**src/rtl/uart_conf_tx_if.sv**
```systemverilog
// uart_conf_tx_if: burst request, parameter block and serial/status lines
// between a host-side controller (master) and uart_conf_tx (slave).
interface uart_conf_tx_if #(
    parameter int unsigned DATA_BIT_CNT_MAX = 7,
    parameter int unsigned CONF_PAR_MAX     = 4
);
    logic                                                 start;
    logic [(CONF_PAR_MAX+1)*(DATA_BIT_CNT_MAX+1)-1:0]     conf_par;
    logic                                                 uart_tx;
    logic                                                 busy;
    logic                                                 done;

    modport master (
        output start,
        output conf_par,
        input  uart_tx,
        input  busy,
        input  done
    );

    modport slave (
        input  start,
        input  conf_par,
        output uart_tx,
        output busy,
        output done
    );
endinterface

```
**src/rtl/uart_conf_tx.sv**
```systemverilog
// uart_conf_tx: serializes a snapshot of CONF_PAR_MAX+1 configuration bytes
// as back-to-back UART frames, highest index first, LSB first per byte.
// Optional feature macro: UART_CONF_TX_PARITY_EN adds one even-parity bit
// between the last data bit and the stop bit.
module uart_conf_tx #(
    parameter int unsigned BIT_CNT_MAX      = 104,
    parameter int unsigned DATA_BIT_CNT_MAX = 7,
    parameter int unsigned CONF_PAR_MAX     = 4
) (
    input  logic          clk,
    input  logic          rst_n,
    uart_conf_tx_if.slave bus
);
    localparam int unsigned DW  = DATA_BIT_CNT_MAX + 1;
    localparam int unsigned NP  = CONF_PAR_MAX + 1;
    localparam int unsigned BCW = (BIT_CNT_MAX > 0)      ? $clog2(BIT_CNT_MAX + 1)      : 1;
    localparam int unsigned DCW = (DATA_BIT_CNT_MAX > 0) ? $clog2(DATA_BIT_CNT_MAX + 1) : 1;
    localparam int unsigned PCW = (CONF_PAR_MAX > 0)     ? $clog2(CONF_PAR_MAX + 1)     : 1;

`ifdef UART_CONF_TX_PARITY_EN
    typedef enum logic [2:0] {IDLE, START, DATA, PARITY, STOP} state_t;
`else
    typedef enum logic [1:0] {IDLE, START, DATA, STOP} state_t;
`endif

    state_t           state, state_n;
    logic [BCW-1:0]   bit_cnt, bit_cnt_n;
    logic [DCW-1:0]   data_cnt, data_cnt_n;
    logic [PCW-1:0]   par_cnt, par_cnt_n;
    logic [DW-1:0]    shift, shift_n;
    logic [NP*DW-1:0] snap, snap_n;
    logic             tx_r, tx_n;
    logic             busy_r, busy_n;
    logic             done_r, done_n;
    logic             bit_end;
    logic [DW-1:0]    par_next;
    int unsigned      next_idx;
`ifdef UART_CONF_TX_PARITY_EN
    logic [DW-1:0]    par_cur;
`endif

    assign bus.uart_tx = tx_r;
    assign bus.busy    = busy_r;
    assign bus.done    = done_r;

    // State, counters, snapshot and registered outputs.
    always_ff @(posedge clk or negedge rst_n) begin
        if (!rst_n) begin
            state    <= IDLE;
            bit_cnt  <= BCW'(BIT_CNT_MAX);
            data_cnt <= DCW'(DATA_BIT_CNT_MAX);
            par_cnt  <= PCW'(CONF_PAR_MAX);
            shift    <= '0;
            snap     <= '0;
            tx_r     <= 1'b1;
            busy_r   <= 1'b0;
            done_r   <= 1'b0;
        end else begin
            state    <= state_n;
            bit_cnt  <= bit_cnt_n;
            data_cnt <= data_cnt_n;
            par_cnt  <= par_cnt_n;
            shift    <= shift_n;
            snap     <= snap_n;
            tx_r     <= tx_n;
            busy_r   <= busy_n;
            done_r   <= done_n;
        end
    end

    // Next state plus next output values, so every output is a flop and the
    // line level changes on the same edge that the state does.
    always_comb begin
        state_n    = state;
        bit_cnt_n  = bit_cnt;
        data_cnt_n = data_cnt;
        par_cnt_n  = par_cnt;
        shift_n    = shift;
        snap_n     = snap;
        tx_n       = tx_r;
        busy_n     = busy_r;
        done_n     = 1'b0;
        bit_end    = (bit_cnt == '0);
        next_idx   = (par_cnt == '0) ? 0 : 32'(par_cnt) - 1;
        par_next   = snap[next_idx*DW +: DW];
`ifdef UART_CONF_TX_PARITY_EN
        par_cur    = snap[32'(par_cnt)*DW +: DW];
`endif

        if (state != IDLE) begin
            bit_cnt_n = bit_end ? BCW'(BIT_CNT_MAX) : bit_cnt - 1'b1;
        end

        case (state)
            IDLE: begin
                if (bus.start) begin
                    snap_n  = bus.conf_par;
                    shift_n = bus.conf_par[CONF_PAR_MAX*DW +: DW];
                    state_n = START;
                    tx_n    = 1'b0;
                    busy_n  = 1'b1;
                end
            end
            START: begin
                if (bit_end) begin
                    state_n = DATA;
                    tx_n    = shift[0];
                end
            end
            DATA: begin
                if (bit_end) begin
                    shift_n = shift >> 1;
                    if (data_cnt == '0) begin
                        data_cnt_n = DCW'(DATA_BIT_CNT_MAX);
`ifdef UART_CONF_TX_PARITY_EN
                        state_n = PARITY;
                        tx_n    = ^par_cur;
`else
                        state_n = STOP;
                        tx_n    = 1'b1;
`endif
                    end else begin
                        data_cnt_n = data_cnt - 1'b1;
                        tx_n       = shift_n[0];
                    end
                end
            end
`ifdef UART_CONF_TX_PARITY_EN
            PARITY: begin
                if (bit_end) begin
                    state_n = STOP;
                    tx_n    = 1'b1;
                end
            end
`endif
            STOP: begin
                if (bit_end) begin
                    if (par_cnt != '0) begin
                        par_cnt_n = par_cnt - 1'b1;
                        shift_n   = par_next;
                        state_n   = START;
                        tx_n      = 1'b0;
                    end else begin
                        par_cnt_n  = PCW'(CONF_PAR_MAX);
                        data_cnt_n = DCW'(DATA_BIT_CNT_MAX);
                        state_n    = IDLE;
                        tx_n       = 1'b1;
                        busy_n     = 1'b0;
                        done_n     = 1'b1;
                    end
                end
            end
            default: begin
                state_n = IDLE;
                tx_n    = 1'b1;
                busy_n  = 1'b0;
            end
        endcase
    end
endmodule

```
**src/flat_wrapper.sv**
```systemverilog
// flat-port wrapper written by rule: the top's interface ports become plain ports
module uart_conf_tx_flat 
#(
    parameter int unsigned BIT_CNT_MAX      = 104,
    parameter int unsigned DATA_BIT_CNT_MAX = 7,
    parameter int unsigned CONF_PAR_MAX     = 4
)
  (clk, rst_n, bus_start, bus_conf_par, bus_uart_tx, bus_busy, bus_done);
  uart_conf_tx_if #(.DATA_BIT_CNT_MAX(DATA_BIT_CNT_MAX), .CONF_PAR_MAX(CONF_PAR_MAX)) bus_i ();
  input  logic clk;
  input  logic rst_n;
  input wire logic [$bits(bus_i.start)-1:0] bus_start;
  input wire logic [$bits(bus_i.conf_par)-1:0] bus_conf_par;
  output wire logic [$bits(bus_i.uart_tx)-1:0] bus_uart_tx;
  output wire logic [$bits(bus_i.busy)-1:0] bus_busy;
  output wire logic [$bits(bus_i.done)-1:0] bus_done;
  assign bus_i.start = bus_start;
  assign bus_i.conf_par = bus_conf_par;
  assign bus_uart_tx = bus_i.uart_tx;
  assign bus_busy = bus_i.busy;
  assign bus_done = bus_i.done;
  uart_conf_tx #(.BIT_CNT_MAX(BIT_CNT_MAX), .DATA_BIT_CNT_MAX(DATA_BIT_CNT_MAX), .CONF_PAR_MAX(CONF_PAR_MAX)) u_core (.clk(clk), .rst_n(rst_n), .bus(bus_i));
endmodule
```
**config.mk**
```make
export PLATFORM = asap7
export DESIGN_NAME = uart_conf_tx_flat
export DESIGN_NICKNAME = d
export VERILOG_FILES = /design/src/rtl/uart_conf_tx_if.sv /design/src/rtl/uart_conf_tx.sv /design/src/flat_wrapper.sv
export SDC_FILE = /design/constraint.sdc
export NUM_CORES = 1
export LEC_CHECK = 0
export ABC_AREA = 1
export BUFFER_PORTS_ARGS = -buffer_cell BUFx2_ASAP7_75t_R
export CAP_MARGIN = 15
export CORE_ASPECT_RATIO = 0.75
export CORE_MARGIN = 1
export CORE_UTILIZATION = 45
export CORNER = BC
export CTS_CLUSTER_SIZE = 30
export DETAILED_ROUTE_END_ITERATION = 6
export PLACE_DENSITY = 0.73
export SKIP_LAST_GASP = 1
export SLEW_MARGIN = 10
export SYNTH_ARGS = -nofsm -noshare
export SYNTH_HDL_FRONTEND = slang
export SYNTH_SLANG_ARGS = --single-unit
```
**constraint.sdc**
```tcl
# times in ps, capacitances in fF
create_clock -name clk -period 257 [get_ports clk]
set_clock_uncertainty 10 [all_clocks]
set_input_delay 25.7 -clock clk [delete_from_list [all_inputs] [get_ports clk]]
set_output_delay 25.7 -clock clk [all_outputs]
set_load 3 [all_outputs]
```
**asap7_excerpts/config.mk**
```make
# Excerpt of asap7/config.mk
# The design's config.mk overrides what is set with ?=.
export DONT_USE_CELLS          = *x1p*_ASAP7* *xp*_ASAP7*
export DONT_USE_CELLS          += SDF* ICG*
export IO_PLACER_H             ?= M4
export IO_PLACER_V             ?= M5
export PLACE_DENSITY ?= 0.60
export MIN_ROUTING_LAYER       ?= M2
export MIN_CLK_ROUTING_LAYER   ?= M4
export MAX_ROUTING_LAYER       ?= M7
```
**asap7_excerpts/tech.lef**
```lef
# Excerpt of asap7/lef/asap7_tech_1x_201209.lef
LAYER M2
  TYPE ROUTING ;
  DIRECTION HORIZONTAL ;
  WIDTH 0.018 ;
  PITCH 0.045 0.036 ;
END M2
LAYER M3
  TYPE ROUTING ;
  DIRECTION VERTICAL ;
  PITCH 0.036 ;
  WIDTH 0.018 ;
END M3
LAYER M4
  TYPE ROUTING ;
  DIRECTION HORIZONTAL ;
  PITCH 0.048 ;
  WIDTH 0.024 ;
END M4
LAYER M5
  TYPE ROUTING ;
  DIRECTION VERTICAL ;
  PITCH 0.048 ;
  WIDTH 0.024 ;
END M5
LAYER M6
  TYPE ROUTING ;
  DIRECTION HORIZONTAL ;
  PITCH 0.064 ;
  WIDTH 0.032 ;
END M6
LAYER M7
  TYPE ROUTING ;
  DIRECTION VERTICAL ;
  PITCH 0.064 ;
  WIDTH 0.032 ;
  TYPE ROUTING ;
  DIRECTION VERTICAL ;
END M7
# Excerpt of asap7/lef/asap7sc7p5t_28_R_1x_220121a.lef
SITE asap7sc7p5t
  CLASS CORE ;
  SIZE 0.054 BY 0.270 ;
END asap7sc7p5t
```
**asap7_excerpts/setRC.tcl**
```tcl
# Excerpt of asap7/setRC.tcl
# kohm/um and fF/um, for estimates until the routed wires are extracted.
set_layer_rc -layer M2 -resistance 4.62311E-02 -capacitance 1.84542E-01
set_layer_rc -layer M3 -resistance 3.63251E-02 -capacitance 1.53955E-01
set_layer_rc -layer M4 -resistance 2.03083E-02 -capacitance 1.89434E-01
set_layer_rc -layer M5 -resistance 1.93005E-02 -capacitance 1.71593E-01
set_layer_rc -layer M6 -resistance 1.18619E-02 -capacitance 1.76146E-01
set_layer_rc -layer M7 -resistance 1.25311E-02 -capacitance 1.47030E-01
set_wire_rc -signal -resistance 3.23151E-02 -capacitance 1.73323E-01
set_wire_rc -clock -resistance 5.13971E-02 -capacitance 1.44549E-01
```
**asap7_excerpts/cells.lib**
```liberty
/* An excerpt, not the whole library; the values are those that the flow read. It holds, for a
   selection of cell families, the type with the most instances after synthesis of the first run. It
   also covers part of the worst setup path after synthesis of the first run. Delay tables are given
   for some arcs of that path. The other tables are samples, cut to their first index points. All
   files have the units and conditions of the first. Everything else is left out. */
/* asap7/lib/NLDM/asap7sc7p5t_AO_RVT_FF_nldm_211120.lib.gz */
library (asap7sc7p5t_AO_RVT_FF_nldm_211120) {
  delay_model : table_lookup;
  capacitive_load_unit (1,ff);
  leakage_power_unit : "1pW";
  time_unit : "1ps";
  voltage_unit : "1V";
  nom_temperature : 0;
  nom_voltage : 0.77;
  operating_conditions (PVT_0P77V_0C) {
    process : 1;
    temperature : 0;
    voltage : 0.77;
  }
  power_lut_template (power_template_7x7_x1) {
    variable_1 : input_transition_time;
    variable_2 : total_output_net_capacitance;
  }
  cell (AOI21x1_ASAP7_75t_R) {
    area : 0.11664;
    leakage_power () {
      value : 80.7926;
    }
    pin (Y) {
      direction : output;
      function : "(!A1 * !B) + (!A2 * !B)";
      max_capacitance : 23.04;
      internal_power () {
        related_pin : "B";
        when : "(!A1 * !A2)";
        rise_power (power_template_7x7_x1) {
          index_1 ("5, 10, 20");
          index_2 ("0.36, 0.72, 1.44");
          values ( \
            "0.3248, 0.329582, 0.334552", \
            "0.319334, 0.321987, 0.326667", \
            "0.323579, 0.324528, 0.326231" \
          );
        }
      }
    }
    pin (A1) {
      direction : input;
      capacitance : 1.23979;
    }
    pin (A2) {
      direction : input;
      capacitance : 1.08977;
    }
    pin (B) {
      direction : input;
      capacitance : 1.24162;
    }
  }
}
/* asap7/lib/NLDM/asap7sc7p5t_INVBUF_RVT_FF_nldm_220122.lib.gz */
library (asap7sc7p5t_INVBUF_RVT_FF_nldm_211120) {
  lu_table_template (delay_template_7x7_x1) {
    variable_1 : input_net_transition;
    variable_2 : total_output_net_capacitance;
  }
  cell (BUFx6f_ASAP7_75t_R) {
    area : 0.1458;
    pin (Y) {
      direction : output;
      function : "A";
      max_capacitance : 184.32;
      timing () {
        related_pin : "A";
        timing_sense : positive_unate;
        timing_type : combinational;
        cell_fall (delay_template_7x7_x1) {
          index_1 ("5, 10, 20, 40, 80, 160, 320");
          index_2 ("2.88, 5.76, 11.52, 23.04, 46.08, 92.16, 184.32");
          values ( \
            "11.6621, 13.293, 16.0337, 20.8956, 30.1405, 48.369, 84.7359", \
            "13.3651, 14.9841, 17.745, 22.5971, 31.841, 50.0699, 86.4332", \
            "16.4406, 18.0847, 20.795, 25.6444, 34.9128, 53.1437, 89.5148", \
            "20.8547, 22.59, 25.426, 30.38, 39.6808, 57.9089, 94.2168", \
            "27.0463, 28.9333, 31.9833, 37.1106, 46.4456, 64.7215, 101.006", \
            "35.7222, 37.8226, 41.1084, 46.4533, 55.8543, 74.0139, 110.301", \
            "48.2373, 50.5824, 54.2681, 60.1279, 69.7688, 87.9994, 124.265" \
          );
        }
      }
    }
    pin (A) {
      direction : input;
      capacitance : 1.33316;
    }
  }
}
/* asap7/lib/NLDM/asap7sc7p5t_OA_RVT_FF_nldm_211120.lib.gz */
library (asap7sc7p5t_OA_RVT_FF_nldm_211120) {
  lu_table_template (delay_template_7x7_x1) {
    variable_1 : input_net_transition;
    variable_2 : total_output_net_capacitance;
  }
  cell (OAI21x1_ASAP7_75t_R) {
    area : 0.11664;
    pin (Y) {
      direction : output;
      function : "(!A1 * !A2) + (!B)";
      max_capacitance : 46.08;
      timing () {
        related_pin : "A1";
        timing_sense : negative_unate;
        timing_type : combinational;
        cell_fall (delay_template_7x7_x1) {
          index_1 ("5, 10, 20, 40, 80, 160, 320");
          index_2 ("0.72, 1.44, 2.88, 5.76, 11.52, 23.04, 46.08");
          values ( \
            "5.76011, 7.29546, 10.2493, 16.0363, 27.5401, 50.4655, 96.3125", \
            "6.50992, 8.20331, 11.2231, 17.0461, 28.5725, 51.5101, 97.3531", \
            "7.56468, 9.48916, 12.9308, 18.9553, 30.5535, 53.5439, 99.3023", \
            "8.97011, 11.4134, 15.4485, 22.4005, 34.5899, 57.5673, 103.347", \
            "10.5055, 13.7112, 18.9404, 27.3377, 41.3182, 65.6091, 111.536", \
            "11.6569, 15.9235, 22.8045, 33.9155, 51.1717, 79.2584, 127.177", \
            "11.543, 17.2271, 26.591, 41.3114, 63.7565, 98.2684, 155.139" \
          );
        }
      }
    }
    pin (A1) {
      direction : input;
      capacitance : 1.23921;
    }
    pin (A2) {
      direction : input;
      capacitance : 1.07892;
    }
    pin (B) {
      direction : input;
      capacitance : 1.37889;
    }
  }
}
/* asap7/lib/NLDM/asap7sc7p5t_SIMPLE_RVT_FF_nldm_211120.lib.gz */
library (asap7sc7p5t_SIMPLE_RVT_FF_nldm_250407) {
  lu_table_template (delay_template_7x7) {
    variable_1 : input_net_transition;
    variable_2 : total_output_net_capacitance;
  }
  cell (AND2x4_ASAP7_75t_R) {
    area : 0.1458;
    pin (Y) {
      direction : output;
      function : "(A * B)";
      max_capacitance : 184.32;
      timing () {
        related_pin : "A";
        timing_sense : positive_unate;
        timing_type : combinational;
        cell_fall (delay_template_7x7) {
          index_1 ("5, 10, 20, 40, 80, 160, 320");
          index_2 ("2.88, 5.76, 11.52, 23.04, 46.08, 92.16, 184.32");
          values ( \
            "14.2719, 16.503, 20.3198, 27.2873, 40.8339, 67.7244, 121.445", \
            "15.9704, 18.202, 22.021, 29.0008, 42.5508, 69.4393, 123.17", \
            "19.2737, 21.5035, 25.3264, 32.3034, 45.8536, 72.7428, 126.48", \
            "24.3851, 26.717, 30.6194, 37.6596, 51.2071, 78.1241, 131.834", \
            "31.6507, 34.1595, 38.2088, 45.3328, 58.9173, 85.8292, 139.525", \
            "42.1479, 44.9063, 49.266, 56.5501, 70.1588, 97.037, 150.771", \
            "57.9601, 61.1127, 65.9182, 73.6044, 87.3246, 114.126, 167.777" \
          );
        }
      }
    }
    pin (A) {
      direction : input;
      capacitance : 1.12829;
    }
    pin (B) {
      direction : input;
      capacitance : 1.0873;
    }
  }
  cell (NAND2x1_ASAP7_75t_R) {
    area : 0.08748;
    cell_leakage_power : 73.0228;
    leakage_power () {
      value : 73.0228;
    }
    pin (Y) {
      direction : output;
      function : "(!A) + (!B)";
      max_capacitance : 46.08;
    }
    pin (A) {
      direction : input;
      capacitance : 1.07898;
    }
    pin (B) {
      direction : input;
      capacitance : 1.08055;
    }
  }
}
/* asap7/lib/NLDM/asap7sc7p5t_SEQ_RVT_FF_nldm_220123.lib */
library (asap7sc7p5t_SEQ_RVT_FF_nldm_220123) {
  power_lut_template (passive_power_template_7x1) {
    variable_1 : input_transition_time;
  }
  cell (DFFASRHQNx1_ASAP7_75t_R) {
    area : 0.37908;
    leakage_power () {
      value : 190.671;
    }
    pin (QN) {
      direction : output;
      function : "IQN";
      max_capacitance : 46.08;
    }
    pin (CLK) {
      direction : input;
      capacitance : 0.503152;
      internal_power () {
        when : "(!D * !RESETN * !SETN * !QN)";
        rise_power (passive_power_template_7x1) {
          index_1 ("5, 10");
          values ( \
            "0.3345, 0.32966" \
          );
        }
      }
    }
    pin (D) {
      direction : input;
      capacitance : 0.623429;
    }
    pin (RESETN) {
      direction : input;
      capacitance : 0.802909;
    }
    pin (SETN) {
      direction : input;
      capacitance : 1.16446;
    }
    ff (IQN,IQNN) {
      clear : "!SETN";
      clocked_on : "CLK";
      next_state : "!D";
      preset : "!RESETN";
    }
  }
}
```
# Word-level counts from Yosys, hierarchy flattened
# Cells that the tools add are included.
# W data, S select, Z words.
[op_classes]
addsub = 4
mul = 0
div_mod_pow = 0
n_lt_le_gt_ge = 0
n_eq_ne = 10
shift = 1
n_mux = 33
n_bitwise = 0
reduce_logical = 16
[ops]
columns = ["op", "count"]
rows = [
  ["$shiftx A40 B33 Y8", 1],
  ["$mux W8", 4],
  ["$mux W29", 1],
  ["$pmux W8 S3", 1],
  ["$mux W3", 5],
  ["$mux W1", 12],
  ["$reduce_and A4 Y1", 3],
  ["$mux W2", 5],
  ["$ne A2 B1 Y1 const B", 5],
  ["$reduce_and A5 Y1", 2],
  ["$pmux W2 S4", 1],
  ["$logic_not A7 Y1", 1],
  ["$mux W7", 1],
  ["$sub A7 B1 Y7 const B", 1],
  ["$logic_not A3 Y1", 2],
  ["$pmux W3 S2", 1],
  ["$reduce_bool A2 Y1", 3],
  ["$reduce_bool A3 Y1", 2],
  ["$sub A3 B1 Y3 const B", 2],
  ["$eq A2 B2 Y1 const B", 2],
  ["$ne A2 B2 Y1 const B", 2],
  ["$pmux W1 S4", 1],
  ["$reduce_and A2 Y1", 2],
  ["$sub A3 B1 Y4 const B", 1],
  ["other kinds (3)", 3],
]
[totals]
ff_bits = 66
latch_bits = 0
ramBits = 0
rom_bits = 0
inputBits = 43
word_cells = 73
mem_count = 0

# Depth between registers and ports, before layout
# Gate-level depths: netlist of the first run.
[logic_depth]
depth_word = 6
depth_mapped = 9
ltp_nobuf = 8

# Worst setup path after synthesis of the first run
# Ideal clock, no wire load.
[synth_timing]
kind = "reg-to-reg"
from = "register u_core.state[0]"
to = "register u_core.shift[5]"
setup_ps = 15.0
arrival_time_ps = 173.4
required_time_ps = 232.0
slack_ps = 58.6
stages_incl_launch_ff = 7
period_less_slack_ps = 198.4
cell_sequence = "DFFASRHQNx1 > INVx1 > OA21x2 > OAI21x1 > BUFx6f > AND2x4 > AOI21x1"
[synth_between]
elab_chain_cells = 3
word_cells_on_any_way = 10
classes_between = "6 x eq/ne; 1 x mux; 3 x reduce/logical"
[synth_rtl]
columns = ["element", "line", "text"]
rows = [
  ["start, declared", "uart_conf_tx.sv:26", "state_t state, state_n;"],
  ["start signal, assigned", "uart_conf_tx.sv:59", "state <= state_n;"],
  ["$eq A2 B2 Y1 / $logic_not A2 Y1 (equally long branches)", "uart_conf_tx.sv:94", "case (state)"],
  ["$ne A2 B1 Y1 (no source line), or another cell as far along", "-", ""],
  ["$reduce_and A5 Y1 (no source line)", "-", ""],
  ["end signal, assigned", "uart_conf_tx.sv:63", "shift <= shift_n;"],
  ["end, declared", "uart_conf_tx.sv:30", "logic [DW-1:0] shift, shift_n;"],
]
# Parallel ways exist; a longest one is shown, timed or not.
# A chain may end at the register's enable or synchronous reset.

# Worst setup path after layout of the first run
[layout_timing]
from = "register u_core.state[0]"
to = "register u_core.snap[21]"
[layout_between]
elab_chain_cells = 2
[layout_rtl]
columns = ["element", "line", "text"]
rows = [
  ["$logic_not A2 Y1", "uart_conf_tx.sv:94", ""],
  ["$reduce_and A2 Y1 (no source line)", "-", ""],
  ["end signal, assigned", "uart_conf_tx.sv:64", "snap <= snap_n;"],
  ["end, declared", "uart_conf_tx.sv:31", "logic [NP*DW-1:0] snap, snap_n;"],
]
# No other way between the ends.

# Cells and area after synthesis of the first run, for the excerpt's cell types
[synth_cell_usage]
columns = ["cell_type", "count", "total_area_um2"]
rows = [
  ["DFFASRHQNx1", 66, 25.019],
  ["NAND2x1", 42, 3.674],
  ["AOI21x1", 39, 4.549],
  ["OAI21x1", 30, 3.499],
  ["BUFx6f", 4, 0.583],
  ["AND2x4", 2, 0.292],
  ["types not in the excerpt (20)", 194, 18.590],
  ["all cells", 377, 56.206],
]

# Slew, load and delay along the worst setup path after synthesis of the first run
# Ideal clock, no wire load.
[synth_path_start]
kind = "reg-to-reg"
launch_clock_arrival_ps = 0.0
[synth_path_arcs]
columns = ["cell_type", "arc", "edges", "input_transition_ps", "fanout", "load_fF", "cell_delay_ps"]
rows = [
  ["DFFASRHQNx1", "CLK->QN", "rise->fall", 0.0, 5, 6.29, 56.3],
  ["INVx1", "A->Y", "fall->rise", 42.9, 7, 6.20, 32.6],
  ["OA21x2", "A1->Y", "rise->rise", 44.5, 1, 1.24, 24.5],
  ["OAI21x1", "A1->Y", "rise->fall", 9.1, 7, 4.66, 14.6],
  ["BUFx6f", "A->Y", "fall->fall", 26.6, 10, 11.17, 22.1],
  ["AND2x4", "A->Y", "fall->fall", 13.4, 1, 1.24, 15.8],
  ["AOI21x1", "B->Y", "fall->rise", 5.5, 1, 0.62, 7.5],
]
[synth_path_end]
arrival_time_ps = 173.4
required_time_ps = 232.0
slack_ps = 58.6

==> flow_metrics.env, run 1 <==
export IMPL_outcome="complete, no violations"
export IMPL_coreArea_um2=121
export IMPL_vias_per_cell=6.41
export IMPL_cpMostUsedCell="NAND2x2"
export IMPL_rows=35
export IMPL_powerDensity_mw_per_mm2=34400
export IMPL_io_buffer_count=45
export IMPL_rsz0062_at_grt="no"
export IMPL_place_area_um2=63.7
export IMPL_crit_required_ps=279
export IMPL_synth_most_common_cell="DFFASRHQNx1"
export IMPL_gp_congestion=0.624
export IMPL_synth_flop_cell="DFFASRHQNx1"
export IMPL_hold_buffers=78
export IMPL_switching_share_pct=42.8
export IMPL_vias=4095
export IMPL_cts_root_buf="BUFx4"
export IMPL_combPwrFrac_pct=54.8
export IMPL_hold_viol=0
export IMPL_antenna_left=0
export IMPL_place_ws_ps=35.7
export IMPL_switchingPower_w=0.00104
export IMPL_path_cells="NAND2x2 > INVx2 > NAND2x2 > BUFx6f > NAND2x1 > OA21x2"
export IMPL_async_flop_share_pct=100
export IMPL_p_int_w=0.00139
export IMPL_die_area_um2=174
export IMPL_die_x_um=14.9
export IMPL_slew_limit_headroom_pct=61.2
export IMPL_slew_viol_final=0
export IMPL_cts_sinks=66
export IMPL_setup_tns_ps=0
export IMPL_ys_seq_elements=66
export IMPL_pwr_share_clk_pct=10.6
export IMPL_cp_top_family="flip-flops"
export IMPL_cts_setup_buffers=0
export IMPL_cts_tree="done"
export IMPL_clk_pin_slew_ps=15
export IMPL_seq_power_share_pct=34.7
export IMPL_dp_hpwl_um=812
export IMPL_htree_levels=3
export IMPL_hp_class="input port to flip-flop"
export IMPL_clk_latency_ps=46
export IMPL_start_kind="flip-flop"
export IMPL_yosysTopAreaCellShare_pct=44.5
export IMPL_worst_path_buf_inv=2
export IMPL_grt_max_degree=57
export IMPL_critPathArrivalTime_ps=256
export IMPL_grt_util_all_layers_pct=8.53
export IMPL_synthCells=377
export IMPL_fin_hold_ws_ps=1.83
export IMPL_synth_common_cells="66 x DFFASRHQNx1, 42 x NAND2x1, 39 x AOI21x1"
export IMPL_yosys_warnings=1
export IMPL_areaGrowthSynthToFinish_pct=26.0
export IMPL_cp_max_fo=56
export IMPL_fin_crit_ps=234
export IMPL_grt_pass1_wl_um=1900
export IMPL_dr_pass1_iters=3
export IMPL_worst_path_max_delay_cell="DFFASRHQNx1"
export IMPL_synth_distinct_cells=26
export IMPL_cts_resized=0
export IMPL_max_freq_mhz=4280
export IMPL_cts_buffers=9
export IMPL_design_portCount=46
export IMPL_worst_slew_pin_slew_ps=124
export IMPL_nets=610
export IMPL_slowest_delay_ps=63
export IMPL_max_cap_violations=0
export IMPL_dp_cells=548
export IMPL_layout_drive_gt1_share_pct=39.0
export IMPL_drc=0
export IMPL_avgSynthCellArea_um2=0.149
export IMPL_yosysSeqAreaShare_pct=44.5
export IMPL_netlist_area_um2=56.2
export IMPL_diodes=0
export IMPL_worst_slack_ps=23.2
export IMPL_wl_per_cell_um=1.81
export IMPL_worstSetupPathType="flip-flop to flip-flop"
export IMPL_endpoint_kind="flip-flop"
export IMPL_wirelength_um=1160
export IMPL_final_area_um2=70.8
export IMPL_fin_cells=639
export IMPL_ir_worst_vdd_v=0.00640
export IMPL_grt_pass1_vias=3941
export IMPL_synthTopCellsByArea="DFFASRHQNx1 45%, AOI21x1 8.1%, OA21x2 6.7%, NAND2x1 6.5%, OAI21x1 6.2%"
export IMPL_grt_ovfl_total=0
export IMPL_start_util_pct=46.3
export IMPL_first_iter_violations=47
export IMPL_setup_viol=0
export IMPL_cts_buffer_depth=2
export IMPL_dieHeight_um=11.7
export IMPL_min_period_over_period_pct=91.0
export IMPL_power_leakage_nw=33.9
export IMPL_synth_area_leader_cell="DFFASRHQNx1"
==> routing by layer <==
metal	wire length, um	vias up	GRT usage [%]
M6	0	0	0
M2	468	2289	20.0
M7	0	-	0
M5	29	0	2.04
M1	-	1575	-
M3	567	197	16.6
M4	90	34	3.13
==> cell type report <==
type | instances | area, um^2
Fill cell | 631 | 50.7
Tap cell | 70 | 2.04
Timing Repair Buffer | 136 | 10.3
Tie cell | 66 | 2.89
Inverter | 32 | 1.47
Clock buffer | 13 | 1.41
Multi-Input combinational cell | 256 | 27.7
Sequential cell | 66 | 25.0
==> state kept, by name, summed over array words and instances, names as in the netlist <==
register	flops
u_core.bus.uart_tx	1
u_core.par_cnt	3
u_core.snap	40
u_core.state	2
u_core.data_cnt	3
u_core.shift	8
u_core.bus.busy	1
u_core.bus.done	1
u_core.bit_cnt	7
==> cells by family after synthesis <==
kind of cell	Yosys count	share of synthesized area [%]
buffers and inverters	54	6.15
AOI/OAI and AO/OA	145	30.3
DFF	66	44.5
other	1	0.0778
and+or+nand+nor	107	17.8
xor gates and xnor gates	4	1.14
==> worst paths after layout <==
path	start	cells past startpoint	endpoint	slack, ps
setup / recovery	u_core.state[0]$_DFFE_PN0P_	6	u_core.snap[21]$_DFFE_PN0P_	23
hold / removal	bus_conf_par[37]	4	u_core.snap[37]$_DFFE_PN0P_	2
setup reg to reg	u_core.state[0]$_DFFE_PN0P_	6	u_core.snap[21]$_DFFE_PN0P_	23
hold reg to reg	u_core.bus.busy$_DFFE_PN0P_	1	u_core.bus.busy$_DFFE_PN0P_	29
max in group asynchronous	rst_n	5	u_core.snap[29]$_DFFE_PN0P_	167
min in group asynchronous	rst_n	4	u_core.data_cnt[0]$_DFFE_PN1P_	11
==> layout by cell type, fill, tap and decap left out, types with 2 or more instances in the layout <==
cell | synthesis | routed
BUFx2 | 12 | 125
DFFASRHQNx1 | 66 | 66
TIEHIx1 | 1 | 66
NAND2x1 | 42 | 42
AOI21x1 | 39 | 39
OA21x2 | 37 | 37
OAI21x1 | 30 | 30
INVx1 | 28 | 28
NOR2x1 | 23 | 23
AND2x2 | 18 | 18
AO21x1 | 16 | 16
AOI211x1 | 16 | 16
AND3x1 | 10 | 10
BUFx3 | 6 | 10
BUFx4 | 0 | 9
NAND2x2 | 7 | 7
OAI22x1 | 7 | 7
INVx2 | 3 | 3
BUFx6f | 4 | 3
AND4x1 | 2 | 2
XNOR2x2 | 2 | 2
AND2x4 | 2 | 2
XOR2x2 | 2 | 2
BUFx8 | 0 | 2
==> metrics by stage <==
stage / utilization [%] / power, W
floorplan: - / 0.00202
global placement: 52.4 / 0.00214
detailed placement: 52.4 / 0.00216
CTS: 58.3 / 0.00244
global route: 58.3 / 0.00252
finish: 58.3 / 0.00244
==> worst reg2reg max path, stage delays in order, from the launching register on <==
cell	delay [ps]
DFFASRHQNx1	63
NAND2x2	22
INVx2	19
NAND2x2	10
BUFx6f	20
NAND2x1	58
OA21x2	18
==> power groups by stage <==
stage	Sequential [W]	Combinational (W)	Clock, W
3_5_place_dp	0.000855	0.00130	0
6_report	0.000845	0.00133	0.000257
2_1_floorplan	0.000825	0.00119	0
3_3_place_gp	0.000853	0.00129	0
5_1_grt	0.000856	0.00140	0.000270
4_1_cts	0.000846	0.00133	0.000259
No activity file was read; power rests on OpenSTA's default activity.
==> run 2, diff against run 1 <==
CORE_MARGIN = 1.2   (was 1)
==> run 2 against run 1 <==
  * Core utilization fell by 0.096 points
  * Non-clock buffer count fell by 3
  * Critical path depth rose by 2
  * Via count rose by 0.37%
  * Cell count did not move
  * Total power barely moved
  * Critical endpoint is now u_core.shift[2]$_DFFE_PN0P_
  * Largest cell class unchanged
  * Highest routed layer unchanged
==> flow_metrics.env, run 2 (synthesis results as in run 1) <==
export IMPL_top_usage_layer="M2"
export IMPL_max_freq_mhz=4220
export IMPL_fin_crit_ps=237
export IMPL_slowest_delay_ps=60
export IMPL_hold_viol=0
export IMPL_cpMostUsedCell="NAND2x2"
export IMPL_p_int_w=0.00139
export IMPL_final_core_util_pct=58.2
export IMPL_rows=35
export IMPL_dieHeight_um=12.1
export IMPL_htree_levels=3
export IMPL_place_ws_ps=26.0
export IMPL_clk_latency_ps=47
export IMPL_first_iter_violations=139
export IMPL_startpoint="u_core.par_cnt[0]$_DFFE_PN0P_"
export IMPL_setup_viol=0
export IMPL_dp_hpwl_um=786
export IMPL_wl_m4_um=97
export IMPL_start_kind="flip-flop"
export IMPL_die_area_um2=185
export IMPL_nets=607
export IMPL_vias=4110
export IMPL_cp_top_family="simple AND/OR/NAND/NOR gates"
export IMPL_worst_path_stages=8
export IMPL_switchingPower_w=0.00105
export IMPL_largest_register_ff_count=40
export IMPL_seq_power_share_pct=34.6
export IMPL_die_x_um=15.3
export IMPL_diodes=0
export IMPL_slew_limit_headroom_pct=59.5
export IMPL_cts_root_buf="BUFx4"
export IMPL_grt_util_m3_pct=13.7
export IMPL_final_area_um2=70.7
export IMPL_largestRegisters="u_core.snap (40), u_core.shift (8), u_core.bit_cnt (7)"
export IMPL_switching_share_pct=43.2
export IMPL_worst_slew_pin_slew_ps=130
export IMPL_wl_per_cell_um=1.71
export IMPL_hp_class="input port to asynchronous set/reset pin"
export IMPL_combPwrFrac_pct=54.5
export IMPL_areaGrowthSynthToFinish_pct=25.8
export IMPL_grt_pass1_vias=3780
export IMPL_m4_usage_pct=2.98
export IMPL_outcome="complete, no violations"
export IMPL_cts_tree="done"
export IMPL_fin_hold_ws_ps=0.00284
export IMPL_min_period_over_period_pct=92.2
export IMPL_place_area_um2=63.6
export IMPL_layout_commonest_cell="BUFx2"
export IMPL_crit_required_ps=279
export IMPL_ir_worst_vdd_v=0.00709
export IMPL_regMostFlops="u_core.snap"
export IMPL_vias_per_cell=6.43
export IMPL_cts_sinks=66
export IMPL_dr_pass1_iters=3
export IMPL_cp_max_fo=16
export IMPL_pwr_share_clk_pct=10.8
export IMPL_worst_path_max_delay_cell="DFFASRHQNx1"
export IMPL_drc=0
export IMPL_antenna_left=0
export IMPL_path_cells="NAND2x2 > INVx3 > NAND2x2 > NAND2x2 > NAND2x2 > OAI21x1 > AND2x2 > AOI21x1"
export IMPL_cts_buffers=9
export IMPL_wirelength_um=1090
export IMPL_hold_buffers=76
export IMPL_critPathArrivalTime_ps=259
export IMPL_cts_buffer_depth=2
export IMPL_io_buffer_count=45
export IMPL_power_leakage_nw=33.7
export IMPL_grt_ovfl_total=0
export IMPL_cts_resized=0
export IMPL_worst_path_buf_inv=1
export IMPL_slew_viol_final=0
export IMPL_final_cell_mix="125 x BUFx2, 66 x DFFASRHQNx1, 66 x TIEHIx1, 42 x NAND2x1, 39 x AOI21x1"
export IMPL_grt_pass1_wl_um=1850
export IMPL_route_m3_wl_um=501
export IMPL_grt_util_all_layers_pct=7.68
export IMPL_worst_slack_ps=20.0
export IMPL_design_portCount=46
export IMPL_worstSetupPathType="flip-flop to flip-flop"
export IMPL_endpoint_kind="flip-flop"
export IMPL_coreArea_um2=121
export IMPL_rsz0062_at_grt="no"
export IMPL_setup_tns_ps=0
export IMPL_r2r_start="u_core.par_cnt[0]$_DFFE_PN0P_"
export IMPL_powerDensity_mw_per_mm2=34500
export IMPL_gp_congestion=0.582
export IMPL_grt_max_degree=35
export IMPL_layout_drive_gt1_share_pct=39.0
export IMPL_grt_m2_usage_pct=19.3
export IMPL_r2r_cells=8
export IMPL_m2Wirelength_um=461
export IMPL_clk_pin_slew_ps=17
export IMPL_start_util_pct=46.3
export IMPL_cts_setup_buffers=0
export IMPL_max_cap_violations=0
## run 2: worst reg2reg max path, delay by kind of cell, from the launching register on
| family | cells | stage delay, ps |
|---|---|---|
| simple gates | 5 | 92 |
| flops | 1 | 60 |
| compound gates | 2 | 51 |
| buf+inv | 1 | 10 |
## run 2: final cells by class
type / count / area (um^2)
Fill cell: 630 / 50.8
Clock inverter: 2 / 0.146
Timing Repair Buffer: 133 / 10.0
Tie cell: 66 / 2.89
Tap cell: 70 / 2.04
Multi-Input combinational cell: 256 / 27.7
Inverter: 32 / 1.47
Sequential cell: 66 / 25.0
Clock buffer: 14 / 1.39
## run 2: per-stage QoR
| step | instances | power, W |
|---|---|---|
| 4_1_cts | 639 | 0.00244 |
| 3_3_place_gp | 547 | 0.00214 |
| 3_5_place_dp | 547 | 0.00216 |
| 6_report | 639 | 0.00244 |
| 5_1_grt | 639 | 0.00253 |
| 2_1_floorplan | 442 | 0.00202 |
## run 2: final timing paths
kind | end | slack [ps]
max | u_core.shift[2]$_DFFE_PN0P_ | 20
min in group clk | u_core.snap[39]$_DFFE_PN0P_ | 4
max reg2reg | u_core.shift[2]$_DFFE_PN0P_ | 20
max in group asynchronous | u_core.snap[5]$_DFFE_PN0P_ | 163
min | u_core.snap[33]$_DFFE_PN0P_ | 0.003
min reg2reg | u_core.bus.busy$_DFFE_PN0P_ | 28
## run 2: layer usage
| metal | vias to the layer above | part of all wire, % |
|---|---|---|
| M7 | - | 0 |
| M6 | 0 | 0 |
| M5 | 0 | 3.0 |
| M4 | 33 | 8.9 |
| M3 | 219 | 46 |
| M2 | 2286 | 42 |
| M1 | 1572 | - |
## run 2: power by group through the flow
stage / sequential, W / combinational (W) / clock (W)
2_1_floorplan: 0.000825 / 0.00119 / 0
3_3_place_gp: 0.000852 / 0.00128 / 0
3_5_place_dp: 0.000853 / 0.00130 / 0
4_1_cts: 0.000844 / 0.00133 / 0.000267
5_1_grt: 0.000857 / 0.00140 / 0.000279
6_report: 0.000844 / 0.00133 / 0.000264
==> run 3, diff against run 2 <==
==> constraint.sdc (replaced) <==
# times in ps, capacitances in fF
create_clock -name clk -period 257 [get_ports clk]
set_clock_uncertainty 10 [all_clocks]
set_input_delay 51.4 -clock clk [delete_from_list [all_inputs] [get_ports clk]]
set_output_delay 51.4 -clock clk [all_outputs]
set_load 3 [all_outputs]
==> run 3 against run 2 <==
  * Global-route usage down 0.57 points
  * Combinational power about the same
  * Cell count down 12%
  * Worst hold slack better by 8.1 ps
  * Critical path type unchanged
  * Critical endpoint is now u_core.shift[4]$_DFFE_PN0P_
  * Highest routed layer unchanged
==> flow_metrics.env, run 3 (synthesis results as in run 1) <==
export IMPL_largest_register_ff_count=40
export IMPL_rows=35
export IMPL_setup_viol=0
export IMPL_dp_cells=547
export IMPL_crit_required_ps=279
export IMPL_layout_drive_gt1_share_pct=29.6
export IMPL_outcome="complete, no violations"
export IMPL_final_core_util_pct=53.9
export IMPL_wirelength_um=1020
export IMPL_die_x_um=15.3
export IMPL_antenna_left=0
export IMPL_nets=531
export IMPL_grt_pass1_wl_um=1710
export IMPL_cts_tree="done"
export IMPL_cp_endpoint="u_core.shift[4]$_DFFE_PN0P_"
export IMPL_total_power_w=0.00244
export IMPL_hp_class="input port to flip-flop"
export IMPL_cts_setup_buffers=0
export IMPL_cts_root_buf="BUFx4"
export IMPL_diodes=0
export IMPL_die_area_um2=185
export IMPL_dieHeight_um=12.1
export IMPL_rsz0062_at_grt="no"
export IMPL_r2r_start="u_core.par_cnt[0]$_DFFE_PN0P_"
export IMPL_slowest_delay_ps=59
export IMPL_vias=3713
export IMPL_dp_hpwl_um=773
export IMPL_first_iter_violations=80
export IMPL_fin_crit_ps=234
export IMPL_grt_max_degree=35
export IMPL_worst_path_buf_inv=1
export IMPL_power_leakage_nw=30.7
export IMPL_max_cap_violations=0
export IMPL_slew_limit_headroom_pct=59.9
export IMPL_largestRegisters="u_core.snap (40), u_core.shift (8), u_core.bit_cnt (7)"
export IMPL_setup_tns_ps=0
export IMPL_endpoint_kind="flip-flop"
export IMPL_clk_pin_slew_ps=16
export IMPL_max_freq_mhz=4270
export IMPL_ir_worst_vdd_v=0.00815
export IMPL_cp_max_fo=16
export IMPL_reg2reg_slack_ps=23
export IMPL_grt_pass1_vias=3464
export IMPL_clk_latency_ps=47
export IMPL_grt_util_all_layers_pct=7.11
export IMPL_start_util_pct=46.3
export IMPL_areaGrowthSynthToFinish_pct=16.5
export IMPL_worst_r2r_endpoint="u_core.shift[4]$_DFFE_PN0P_"
export IMPL_coreArea_um2=121
export IMPL_dr_pass1_iters=3
export IMPL_startpoint="u_core.par_cnt[0]$_DFFE_PN0P_"
export IMPL_cts_sinks=66
export IMPL_r2r_cells=8
export IMPL_hold_viol=0
export IMPL_worstSetupPathType="flip-flop to flip-flop"
export IMPL_gp_congestion=0.582
export IMPL_cts_buffer_depth=2
export IMPL_place_area_um2=63.7
export IMPL_worst_path_stages=8
export IMPL_vias_per_cell=6.60
export IMPL_slew_viol_final=0
export IMPL_cp_top_family="simple AND/OR/NAND/NOR gates"
export IMPL_fin_cells=563
export IMPL_regMostFlops="u_core.snap"
export IMPL_grt_ovfl_total=0
export IMPL_cts_resized=0
export IMPL_critPathArrivalTime_ps=257
export IMPL_drc=0
export IMPL_wl_m4_um=85
export IMPL_cpMostUsedCell="NAND2x2"
export IMPL_fill_cells=647
export IMPL_final_cell_mix="66 x DFFASRHQNx1, 66 x TIEHIx1, 48 x BUFx2, 42 x NAND2x1, 39 x AOI21x1"
export IMPL_io_buffer_count=45
export IMPL_worst_path_max_delay_cell="DFFASRHQNx1"
export IMPL_wl_per_cell_um=1.81
export IMPL_design_portCount=46
export IMPL_powerDensity_mw_per_mm2=37200
export IMPL_start_kind="flip-flop"
export IMPL_final_area_um2=65.5
export IMPL_hold_buffers=0
export IMPL_cts_buffers=9
export IMPL_worst_slew_pin_slew_ps=128
export IMPL_m2Wirelength_um=443
export IMPL_htree_levels=3
export IMPL_route_m3_wl_um=456
export IMPL_min_period_over_period_pct=91.1
export IMPL_path_cells="NAND2x2 > INVx3 > NAND2x2 > NAND2x2 > NAND2x2 > OAI21x1 > AND2x2 > AOI21x1"
run 3: changes by cell type in the layout (fill, tap and decap cells not counted):
cell / delta
BUFx8: +1
BUFx12: +1
BUFx6f: +1
BUFx3: -1
INVx3: -1
BUFx2: -77
run 3: final cells by class:
| type | instances | area (um^2) | share of cell area (%) |
|---|---|---|---|
| multi-input cells | 256 | 27.7 | 42.3 |
| flip-flops and latches | 66 | 25.0 | 38.2 |
| repair buffers | 57 | 4.56 | 6.97 |
| tie cells | 66 | 2.89 | 4.41 |
| well taps | 70 | 2.04 | 3.12 |
| clock buffers | 15 | 1.72 | 2.63 |
| inverters | 32 | 1.47 | 2.25 |
| clock inverters | 1 | 0.0729 | 0.111 |
run 3: worst min path at each step:
stage	startpoint	endpoint	slack (ps)	cells past startpoint
2_1_floorplan	rst_n	u_core.bit_cnt[3]$_DFFE_PN1P_	16	0
3_3_place_gp	u_core.bus.busy$_DFFE_PN0P_	u_core.bus.busy$_DFFE_PN0P_	28	1
3_5_place_dp	u_core.bus.busy$_DFFE_PN0P_	u_core.bus.busy$_DFFE_PN0P_	28	1
4_1_cts	bus_conf_par[9]	u_core.snap[9]$_DFFE_PN0P_	7	2
5_1_grt	bus_conf_par[21]	u_core.snap[21]$_DFFE_PN0P_	5	2
6_report	bus_conf_par[12]	u_core.snap[12]$_DFFE_PN0P_	8	2
run 3: metrics by stage:
stage	setup WS [ps]	hold slack (ps)
3_3_place_gp	31.3	28.4
4_1_cts	23.9	7.04
6_report	22.8	8.09
3_5_place_dp	28.2	28.3
5_1_grt	14.7	4.98
2_1_floorplan	58.6	15.6
run 3: worst reg2reg max path: stages (launching register included):
cell         delay [ps]
DFFASRHQNx1          59
NAND2x2              20
INVx3                10
NAND2x2              13
NAND2x2              12
NAND2x2              11
OAI21x1              41
AND2x2               36
AOI21x1               9
run 3: where the power goes:
group / switching, W / total, W / internal [W]
logic: 0.000721 / 0.00130 / 0.000575
registers: 0.000176 / 0.000843 / 0.000667
clock network: 0.000136 / 0.000297 / 0.000161
total: 0.00103 / 0.00244 / 0.00140
run 3: routing by layer:
layer / track usage (%) / share of wire, %
M7: 0 / 0
M2: 18.0 / 43
M3: 12.5 / 45
M5: 1.95 / 3.2
M4: 2.78 / 8.3
M6: 0 / 0
